**src/rtl/diff_fold_residual.sv**
```systemverilog
// -----------------------------------------------------------------------------
// diff_fold_residual
//
// Purpose:
//   Forms the second-order difference of a stream of modulo samples and
//   returns the residual between its centred fold and the raw difference:
//     d2       = y[k] - 2*y[k-1] + y[k-2]
//     M(d2)    = ((d2 + LAMBDA) mod 2*LAMBDA) - LAMBDA   (floor modulo)
//     residual = M(d2) - d2                              (multiple of 2*LAMBDA)
//   The first two samples after reset only fill the history. Every later
//   sample produces one result two edges after it is accepted.
//
// Parameters:
//   WIDTH   sample / residual width (signed)
//   LAMBDA  modulo threshold; the fold period is 2*LAMBDA
//
// Ports:
//   clk                input   rising-edge clock
//   reset              input   synchronous, active-high reset
//   valid_in           input   qualifies y_in for one cycle (no backpressure)
//   y_in               input   signed modulo sample, legal range [-LAMBDA, LAMBDA)
//   valid_out          output  one-cycle pulse qualifying residual_diff_out
//   residual_diff_out  output  signed residual, holds while valid_out = 0
//   range_err          output  sticky: an out-of-range sample was accepted
// -----------------------------------------------------------------------------
module diff_fold_residual #(
    parameter int WIDTH  = 16,
    parameter int LAMBDA = 10
) (
    input  logic                    clk,
    input  logic                    reset,
    input  logic                    valid_in,
    input  logic signed [WIDTH-1:0] y_in,
    output logic                    valid_out,
    output logic signed [WIDTH-1:0] residual_diff_out,
    output logic                    range_err
);

    // Three extra bits hold |d2| <= 4 * 2^(WIDTH-1) for any raw input.
    localparam int D_W = WIDTH + 3;

    localparam logic [1:0] S_FILL0 = 2'd0;
    localparam logic [1:0] S_FILL1 = 2'd1;
    localparam logic [1:0] S_RUN   = 2'd2;

    localparam logic signed [D_W-1:0]   C_L   = D_W'(LAMBDA);
    localparam logic signed [D_W-1:0]   C_NL  = D_W'(-LAMBDA);
    localparam logic signed [D_W-1:0]   C_3L  = D_W'(3 * LAMBDA);
    localparam logic signed [D_W-1:0]   C_N3L = D_W'(-3 * LAMBDA);
    localparam logic signed [D_W-1:0]   C_2L  = D_W'(2 * LAMBDA);
    localparam logic signed [D_W-1:0]   C_4L  = D_W'(4 * LAMBDA);
    localparam logic signed [WIDTH-1:0] C_LO  = WIDTH'(-LAMBDA);
    localparam logic signed [WIDTH-1:0] C_HI  = WIDTH'(LAMBDA);

    // Warm-up state and sample history
    logic [1:0]              r_state;
    logic signed [WIDTH-1:0] r_y1;
    logic signed [WIDTH-1:0] r_y2;

    // Stage 1: raw second difference
    logic signed [D_W-1:0]   r_d2_s1;
    logic                    r_v1;

    // Stage 2: folded value alongside the raw difference it came from
    logic signed [D_W-1:0]   r_d2_s2;
    logic signed [D_W-1:0]   r_fold_s2;
    logic                    r_v2;

    logic signed [D_W-1:0]   w_y0_x;
    logic signed [D_W-1:0]   w_y1_x;
    logic signed [D_W-1:0]   w_y2_x;
    logic signed [D_W-1:0]   w_d2;
    logic signed [D_W-1:0]   w_fold;
    logic signed [D_W-1:0]   w_res;
    logic                    w_out_of_range;

    assign w_y0_x = {{3{y_in[WIDTH-1]}}, y_in};
    assign w_y1_x = {{3{r_y1[WIDTH-1]}}, r_y1};
    assign w_y2_x = {{3{r_y2[WIDTH-1]}}, r_y2};
    assign w_d2   = w_y0_x - (w_y1_x + w_y1_x) + w_y2_x;

    assign w_out_of_range = (y_in < C_LO) || (y_in >= C_HI);

    // Centred fold: subtract k*2L where k = floor((d2 + L) / 2L), found by
    // comparing against the odd multiples of L. Legal inputs keep k in -2..2.
    // NOTE: the default assignment first means every path writes w_fold, so no latch is inferred.
    always_comb begin
        w_fold = r_d2_s1;
        if (r_d2_s1 >= C_3L) begin
            w_fold = r_d2_s1 - C_4L;
        end else if (r_d2_s1 >= C_L) begin
            w_fold = r_d2_s1 - C_2L;
        end else if (r_d2_s1 >= C_NL) begin
            w_fold = r_d2_s1;
        end else if (r_d2_s1 >= C_N3L) begin
            w_fold = r_d2_s1 + C_2L;
        end else begin
            w_fold = r_d2_s1 + C_4L;
        end
    end

    assign w_res = r_fold_s2 - r_d2_s2;

    // NOTE: non-blocking assignments let every stage read the previous-cycle values of the others.
    always_ff @(posedge clk) begin
        if (reset) begin
            r_state           <= S_FILL0;
            r_y1              <= '0;
            r_y2              <= '0;
            r_d2_s1           <= '0;
            r_v1              <= 1'b0;
            r_d2_s2           <= '0;
            r_fold_s2         <= '0;
            r_v2              <= 1'b0;
            valid_out         <= 1'b0;
            residual_diff_out <= '0;
            range_err         <= 1'b0;
        end else begin
            // Accept stage: history, warm-up tracking and range flag
            r_v1 <= 1'b0;
            if (valid_in) begin
                r_y1 <= y_in;
                r_y2 <= r_y1;
                if (w_out_of_range) begin
                    range_err <= 1'b1;
                end
                case (r_state)
                    S_FILL0: r_state <= S_FILL1;
                    S_FILL1: r_state <= S_RUN;
                    default: r_state <= S_RUN;
                endcase
                if (r_state == S_RUN) begin
                    r_d2_s1 <= w_d2;
                    r_v1    <= 1'b1;
                end
            end

            // Fold stage
            r_v2 <= r_v1;
            if (r_v1) begin
                r_d2_s2   <= r_d2_s1;
                r_fold_s2 <= w_fold;
            end

            // Output stage: residual is a small multiple of 2L, so it fits WIDTH
            valid_out <= r_v2;
            if (r_v2) begin
                residual_diff_out <= w_res[WIDTH-1:0];
            end
        end
    end

endmodule

```
**config.mk**
```make
export PLATFORM = asap7
export DESIGN_NAME = diff_fold_residual
export DESIGN_NICKNAME = d
export VERILOG_FILES = /design/src/rtl/diff_fold_residual.sv
export SDC_FILE = /design/constraint.sdc
export NUM_CORES = 1
export LEC_CHECK = 0
export BUFFER_PORTS_ARGS = -buffer_cell BUFx2_ASAP7_75t_R
export CORE_ASPECT_RATIO = 0.6
export CORE_UTILIZATION = 60
export CORNER = TC
export DETAILED_ROUTE_END_ITERATION = 10
export PLACE_DENSITY = 0.92
export SYNTH_ARGS = -nofsm -noshare
export SYNTH_HDL_FRONTEND = slang
export SYNTH_SLANG_ARGS = --single-unit
export TNS_END_PERCENT = 50
```
**constraint.sdc**
```tcl
# times in ps, capacitances in fF
create_clock -name clk -period 500 [get_ports clk]
set_clock_uncertainty 5 [all_clocks]
set_input_delay 50 -clock clk [delete_from_list [all_inputs] [get_ports clk]]
set_output_delay 50 -clock clk [all_outputs]
set_load 0.5 [all_outputs]
```
==> results of run 1 <==
[flip-flops by register name, summed over array words and instances, names as in the netlist]
register	count
valid_out	1
r_state	2
r_fold_s2	14
residual_diff_out	14
range_err	1
r_v1	1
r_v2	1
r_d2_s2	14
r_y1	16
r_y2	16
r_d2_s1	17
[cell families after synthesis]
kind of cell | after synthesis | synth area share [%]
xor gates and xnor gates | 60 | 10.1
and+or+nand+nor | 218 | 20.8
adders and majority gates | 29 | 5.44
AOI/OAI and AO/OA | 215 | 25.8
other | 1 | 0.0458
DFF | 97 | 29.6
buffers and inverters | 141 | 8.10
[cell type report]
cell class	count	area share (%)
clock buffer	12	2.24
clock inverter	3	0.468
inverter	102	4.49
multi-input combinational	522	59.5
sequential	97	28.3
tap	70	2.05
tie	2	0.0877
timing repair buffer	38	2.83
[layer usage]
metal / vias up / GRT usage [%]
M1: 2602 / -
M2: 3710 / 25.9
M3: 541 / 19.1
M4: 55 / 3.06
M5: 2 / 2.08
M6: 0 / 0
M7: - / 0
[cell usage in the layout (no fill, tap or decap), types with 19 or more instances in the layout]
cell type	Yosys	layout
XOR2x2	23	23
AND2x2	33	33
OR3x1	20	20
BUFx2	31	34
OA21x2	28	28
AO21x1	46	46
XNOR2x2	35	35
OA211x2	73	73
DFFHQNx1	97	97
FAx1	19	19
NAND2x1	73	73
INVx1	101	101
AND3x1	19	19
[worst register-to-register path: stages, from the launching register on]
cell and delay, ps:
DFFHQNx1 61, INVx1 20, FAx1 98, FAx1 54, INVx1 18, MAJx2 33
AOI21x1 23, OA21x2 30, OA211x2 28, XNOR2x2 36, OA21x2 24
[stage by stage]
| step | power [mW] | cells | setup WS, ps |
|---|---|---|---|
| global placement | 0.495 | 831 | 67.1 |
| CTS | 0.670 | 846 | 65.6 |
| global route | 0.688 | 846 | 44.8 |
| floorplan | 0.481 | 762 | 105 |
| detailed placement | 0.500 | 831 | 55.4 |
| finish | 0.672 | 846 | 65.9 |
[path summary, 6_finish.rpt]
check,start,to,cells past startpoint
hold reg to reg,r_fold_s2[15]$_SDFFE_PP0P_,r_fold_s2[15]$_SDFFE_PP0P_,1
hold / removal,reset,residual_diff_out[10]$_SDFFE_PP0P_,2
setup reg to reg,r_y1[1]$_SDFFE_PP0P_,r_d2_s1[15]$_SDFFE_PP0P_,10
setup / recovery,r_y1[1]$_SDFFE_PP0P_,r_d2_s1[15]$_SDFFE_PP0P_,10
[power by group]
group / internal (mW) / switching [mW]
clock: 0.0952 / 0.0822
sequential: 0.239 / 0.0105
combinational: 0.128 / 0.116
total: 0.463 / 0.209
==> flow_summary.ini, run 1 <==
[run_status]
status = completed

[clock_tree]
cts_buffer_depth = 2
cts_hold_buf = 0
cts.clk_slew.worst_paths_ps = 32
clock_latency_ps = 68
cts.sinks = 97
cts_resized = 0
cts_buffers = 9
cts_tree = done
cts_setup_buffers = 0
htree_num_levels = 3
cts_root_buf = BUFx4

[pwr]
irDropWorstVdd_v = 0.00283
cellPowerDensity_nw_per_um2 = 6740
leakagePower_nw = 88.3

[floorplanning]
ios = 37
chipWidth_um = 18.3
start_util_pct = 62.1
dieArea_um2 = 215
coreArea_um2 = 154
row_count = 35
fp.dieH_um = 11.8

[synthesis]
synthCells = 761
synth_seq_area_share_pct = 29.6
yosysUniqueCellTypes = 45
synth_flop_cell = DFFHQNx1
async_flop_share_pct = 0
ys_seq_elements = 97
yosysTopAreaCell = DFFHQNx1
syn_area_um2 = 95.4
synthTopCellsByCount = INVx1 (101), DFFHQNx1 (97), NAND2x1 (73), OA211x2 (73), AO21x1 (46)
ys_top_cells_by_area = DFFHQNx1 (30%), OA211x2 (8.9%), NAND2x1 (6.7%)
ys_warn_count = 1
yosysMostFrequentCell = INVx1
synth.top_cell.area_share_pct = 29.6
syn_avg_cell_area_um2 = 0.125

[timing]
whs_ps = 31.0
finalSetupTns_ps = 0
rsz0062_at_grt = false
worst_pin_slew_ps = 179
min_period_ps = 434
max_slew_margin_pct = 44.0
drv_slew = 0
hold_viol_final = 0
finalSetupViolCount = 0
period_share_pct = 86.8
max_freq_mhz = 2300

[final_layout]
final_util_pct = 65.0
drive_gt1_share_pct = 37.0
area_growth_pct = 4.57
fillers = 709
regArea_um2 = 28.3
multi_input_comb_area_um2 = 59.4
nets = 810
diodes = 0
final_cell_area_um2 = 99.8

[global_route]
grt_pass1_vias = 6340
grt_max_degree = 59
grtUsageTotal_pct = 10.3
overflow = 0
grt_pass1_wl_mm = 2.95

[route]
vias_per_cell = 8.17
drc = 0
drt-m2-wl_um = 674
top_layer = M6
drt_iter0_drc = 246
m3_wirelength_um = 819
ant_nets = 0
drt-wirelength-per-cell_um = 2.13
routed_wl_mm = 1.81
routed-wl-m4_um = 270
vias = 6910
drt_first_pass_iters = 4

[critical_path]
crit_family = adder cells
startpoint_type = flip-flop
cp-end-kind = flip-flop
rrSetupSlack_ps = 66
worstPathMaxFanout = 5
slowest_stage = FAx1
worstPathCellList = INVx1, FAx1, FAx1, INVx1, MAJx2, AOI21x1, OA21x2, OA211x2, XNOR2x2, OA21x2
cp.required_ps = 559
slowest_delay_ps = 98
worst-setup-path-type = flip-flop to flip-flop
cp_data_arrival_time_ps = 493
path_buf_inv = 2

[place]
numPortBuffers = 34
gp_congestion = 0.592
hpwl_mm = 1.36
place_area_um2 = 97.1

[run]
maxCapViolations = 0

[worst_hold_path]
min_path_type = input port to flip-flop
(Power assumes the default switching activity.)
==> run 2, diff against run 1 <==
--- a/config.mk
+++ b/config.mk
@@ -7,6 +7,7 @@
 export LEC_CHECK = 0
 export BUFFER_PORTS_ARGS = -buffer_cell BUFx2_ASAP7_75t_R
 export CORE_ASPECT_RATIO = 0.6
+export CORE_MARGIN = 2.5
 export CORE_UTILIZATION = 60
 export CORNER = TC
 export DETAILED_ROUTE_END_ITERATION = 10
==> run 2 against run 1 <==
Effect of this change: cell count grew 0.12%; fmax fell by 1.5%; design area about the same.
==> flow_summary.ini, run 2 (synthesized netlist as in run 1, its figures left out) <==
[critical_path]
slowest_stage = FAx1
crit_start = r_y1[1]$_SDFFE_PP0P_
rr_startpoint = r_y1[1]$_SDFFE_PP0P_
cp-end-kind = flip-flop
cp_data_arrival_time_ps = 503
worstPathCellList = INVx1, FAx1, FAx1, INVx1, MAJx2, AOI21x1, OA211x2, OA21x2, XNOR2x2, AO22x1
slowest_delay_ps = 103
worstPathMaxFanout = 5
cp.required_ps = 563
path_buf_inv = 2
worst-setup-path-type = flip-flop to flip-flop
startpoint_type = flip-flop
crit_family = adder cells

[clock_tree]
cts_tree = done
htree_num_levels = 3
cts_root_buf = BUFx4
cts_resized = 0
cts_setup_buffers = 0
cts_buffer_depth = 2
cts.sinks = 97
cts.clk_slew.worst_paths_ps = 32
cts_buffers = 9
cts_hold_buf = 0
clock_latency_ps = 70

[floorplanning]
dieArea_um2 = 314
start_util_pct = 62.3
chipWidth_um = 21.3
coreArea_um2 = 153
fp.dieH_um = 14.8
ios = 37
row_count = 35

[final_layout]
largest_reg_flops = 17
nets = 810
fillers = 729
final_cell_area_um2 = 99.8
diodes = 0
area_growth_pct = 4.60
reg_top3 = r_d2_s1 x17, r_y1 x16, r_y2 x16
final_cell_mix = INVx1 (101), DFFHQNx1 (97), NAND2x1 (73), OA211x2 (73), AO21x1 (46)
regMostFlops = r_d2_s1
final_common_cell = INVx1
drive_gt1_share_pct = 37.1

[route]
vias = 7004
drt_iter0_drc = 266
drc = 0
vias_per_cell = 8.27
routed_wl_mm = 1.89
ant_nets = 0
drt_first_pass_iters = 4
drt-wirelength-per-cell_um = 2.23

[pwr]
leakagePower_nw = 87.9
cellPowerDensity_nw_per_um2 = 6640
irDropWorstVdd_v = 0.00327

[timing]
drv_slew = 0
finalSetupTns_ps = 0
max_slew_margin_pct = 43.3
max_freq_mhz = 2270
min_period_ps = 441
worst_pin_slew_ps = 181
hold_viol_final = 0
rsz0062_at_grt = false
period_share_pct = 88.2
finalSetupViolCount = 0

[global_route]
grtUsageTotal_pct = 7.20
grt_pass1_vias = 6278
grt_max_degree = 58
overflow = 0
grt_pass1_wl_mm = 3.03

[run]
maxCapViolations = 0

[worst_hold_path]
min_from = reset
min_path_type = input port to flip-flop

[place]
numPortBuffers = 34
hpwl_mm = 1.45
place_area_um2 = 97.1
gp_congestion = 0.592

[run_status]
status = completed
==> run 2: cell types whose count changed in the layout (fill, tap and decap cells not counted), sizes merged <==
cell and change:
CKINVDC +1
==> run 2: area by class of cell <==
cell class              count  area, um^2  area share [%]
repair buffers             38        2.83            2.83
inverters                 102        4.48            4.48
well taps                  70        2.04            2.04
tie cells                   2      0.0875          0.0876
flip-flops and latches     97        28.3            28.3
clock buffers              12        1.87            1.87
clock inverters             4       0.860           0.862
multi-input cells         522        59.4            59.5
==> run 2: power by group <==
part	total [mW]	switching, mW	internal (mW)
registers	0.250	0.0105	0.239
clock network	0.168	0.0883	0.0799
logic	0.245	0.117	0.128
total	0.663	0.216	0.447
==> run 2: per-stage QoR <==
step	total power, mW	cells	utilization (%)	worst slack, ps	hold slack (ps)
after floorplan	0.481	762	-	105	44.2
final	0.663	847	65.2	59.2	31.7
after global routing	0.679	847	65.2	40.2	30.0
after detailed placement	0.501	831	63.4	52.4	53.0
after global placement	0.496	831	63.4	68.9	52.3
after CTS	0.660	847	65.2	59.8	31.1
==> run 2: final timing paths <==
check,to,cells after the start,slack (ps)
worst max-delay path,r_d2_s1[11]$_SDFFE_PP0P_,10,59
worst min-delay path,r_d2_s2[13]$_SDFFE_PP0P_,2,32
worst max register to register,r_d2_s1[11]$_SDFFE_PP0P_,10,59
worst min register to register,r_fold_s2[15]$_SDFFE_PP0P_,1,52
==> run 2: metal layers <==
| metal | vias to the layer above | wire [um] | global-route usage (%) |
|---|---|---|---|
| M3 | 558 | 870 | 13.7 |
| M6 | 0 | 0 | 0 |
| M1 | 2603 | - | - |
| M7 | - | 0 | 0 |
| M4 | 52 | 291 | 2.71 |
| M5 | 2 | 41 | 1.34 |
| M2 | 3789 | 689 | 17.1 |
==> run 2: worst reg2reg max path, stage by stage, from the launching register on <==
cell and delay, ps:
DFFHQNx1 61, INVx1 20, FAx1 103, FAx1 58, INVx1 20, MAJx2 33
AOI21x1 22, OA211x2 36, OA21x2 23, XNOR2x2 33, AO22x1 25
==> run 3, diff against run 2 <==
--- a/config.mk
+++ b/config.mk
@@ -12,6 +12,7 @@
 export CORNER = TC
 export DETAILED_ROUTE_END_ITERATION = 10
 export PLACE_DENSITY = 0.92
+export REMOVE_ABC_BUFFERS = 1
 export SYNTH_ARGS = -nofsm -noshare
 export SYNTH_HDL_FRONTEND = slang
 export SYNTH_SLANG_ARGS = --single-unit
==> run 3 against run 2 <==
Effect of this change: die area unchanged; sequential cell count unchanged; register-to-register slack improved by 3 ps; worst setup slack improved by 2.8 ps; global-route usage about the same; fmax increased by 0.64%; critical endpoint is now r_d2_s1[15]$_SDFFE_PP0P_; sequential power about the same; clock-buffer cell count unchanged; combinational power about the same; largest power group unchanged; design area decreased by 0.63%; first-iteration DRC count decreased by 27%.
==> flow_summary.ini, run 3 (synthesized netlist as in run 1, its figures left out) <==
[final_layout]
fillers = 769
drive_gt1_share_pct = 37.2
diodes = 0
final_cell_mix = INVx1 (101), DFFHQNx1 (97), NAND2x1 (73), OA211x2 (73), AO21x1 (46)
nets = 812
reg_top3 = r_d2_s1 x17, r_y1 x16, r_y2 x16
regMostFlops = r_d2_s1
largest_reg_flops = 17
regArea_um2 = 28.3
final_cell_area_um2 = 99.2
multi_input_comb_area_um2 = 59.4
final_common_cell = INVx1
area_growth_pct = 3.94

[clock_tree]
cts_resized = 0
cts_root_buf = BUFx4
cts_hold_buf = 0
htree_num_levels = 3
clock_latency_ps = 68
cts.clk_slew.worst_paths_ps = 30
cts_setup_buffers = 0
cts.sinks = 97
cts_buffer_depth = 2
cts_tree = done
cts_buffers = 9

[route]
drt_iter0_drc = 194
vias = 6994
ant_nets = 0
drt-wirelength-per-cell_um = 2.22
drc = 0
vias_per_cell = 8.24
routed_wl_mm = 1.89
drt_first_pass_iters = 4

[global_route]
grt_max_degree = 53
grt_pass1_wl_mm = 3.02
overflow = 0
grtUsageTotal_pct = 7.16
grt_pass1_vias = 6186

[worst_hold_path]
min_path_type = input port to flip-flop

[critical_path]
cp.required_ps = 559
cp-end-kind = flip-flop
cp_data_arrival_time_ps = 497
worst-setup-path-type = flip-flop to flip-flop
worstPathMaxFanout = 5
startpoint_type = flip-flop

[timing]
max_slew_margin_pct = 43.4
rsz0062_at_grt = false
period_share_pct = 87.6
finalSetupViolCount = 0
finalSetupTns_ps = 0
worst_pin_slew_ps = 181
hold_viol_final = 0
max_freq_mhz = 2280
drv_slew = 0
min_period_ps = 438

[floorplanning]
ios = 37
coreArea_um2 = 153
start_util_pct = 62.3
chipWidth_um = 21.3
dieArea_um2 = 314
fp.dieH_um = 14.8
row_count = 35

[pwr]
irDropWorstVdd_v = 0.00345
power.internal_mw = 0.419
clockPowerShare_pct = 21.4
p_switching_mw = 0.209
comb_power_share_pct = 38.9
leakagePower_nw = 87.1
cellPowerDensity_nw_per_um2 = 6340
p_sw_share_pct = 33.3
seqPwrFrac_pct = 39.7

[place]
numPortBuffers = 34
gp_congestion = 0.581
hpwl_mm = 1.46
place_area_um2 = 97.3

[run]
maxCapViolations = 0

[run_status]
status = completed
run 3: cell types whose count changed in the layout (fill, tap and decap cells not counted):
| cell | previous run | this run |
|---|---|---|
| BUFx24 | 2 | 0 |
| BUFx3 | 4 | 6 |
| BUFx10 | 0 | 1 |
| BUFx4f | 0 | 1 |
| CKINVDCx6p67 | 1 | 0 |
| INVx5 | 0 | 1 |
run 3: critical path, stage by stage, from the launching register on:
cell      delay [ps]
DFFHQNx1          62
INVx1             21
FAx1             102
FAx1              55
INVx1             19
MAJx2             33
AOI21x1           22
OA21x2            30
OA211x2           28
XNOR2x2           35
OA21x2            23
run 3: through the flow:
step / setup slack, ps / cells / total power [mW] / hold slack, ps / utilization (%)
6_report: 62.0 / 849 / 0.629 / 33.8 / 64.8
5_1_grt: 46.4 / 849 / 0.646 / 30.7 / 64.8
4_1_cts: 60.5 / 849 / 0.627 / 31.6 / 64.8
3_5_place_dp: 59.5 / 833 / 0.501 / 51.3 / 63.5
3_3_place_gp: 70.4 / 833 / 0.496 / 52.2 / 63.5
2_1_floorplan: 104 / 723 / 0.473 / 41.5 / -
run 3: layout make-up:
| type | instances | area share, % |
|---|---|---|
| Clock buffer | 12 | 1.32 |
| Tap cell | 70 | 2.06 |
| Multi-Input combinational cell | 522 | 59.9 |
| Timing Repair Buffer | 40 | 3.03 |
| Clock inverter | 4 | 0.617 |
| Tie cell | 2 | 0.0882 |
| Sequential cell | 97 | 28.5 |
| Inverter | 102 | 4.51 |
run 3: path summary, 6_finish.rpt:
kind                         startpoint                         end  slack (ps)  cells after the start
max                r_y1[1]$_SDFFE_PP0P_    r_d2_s1[15]$_SDFFE_PP0P_          62                     10
min                             y_in[0]        r_y1[0]$_SDFFE_PP0P_          34                      4
max reg2reg        r_y1[1]$_SDFFE_PP0P_    r_d2_s1[15]$_SDFFE_PP0P_          62                     10
min reg2reg  r_fold_s2[15]$_SDFFE_PP0P_  r_fold_s2[15]$_SDFFE_PP0P_          52                      1
run 3: routing by layer:
metal  track usage [%]  wire length, um  vias to the layer above
M1                   -                -                     2607
M2                17.9              732                     3816
M3                13.4              852                      526
M4                2.01              256                       43
M5                1.34               41                        2
M6                   0                3                        0
M7                   0                0                        -
run 3: power groups by stage:
stage                     Combinational [mW]  Clock [mW]  Sequential, mW
after floorplan                        0.214           0           0.258
after global placement                 0.237           0           0.259
after detailed placement               0.242           0           0.259
after CTS                              0.243       0.135           0.249
after global routing                   0.254       0.142           0.250
final                                  0.245       0.135           0.250
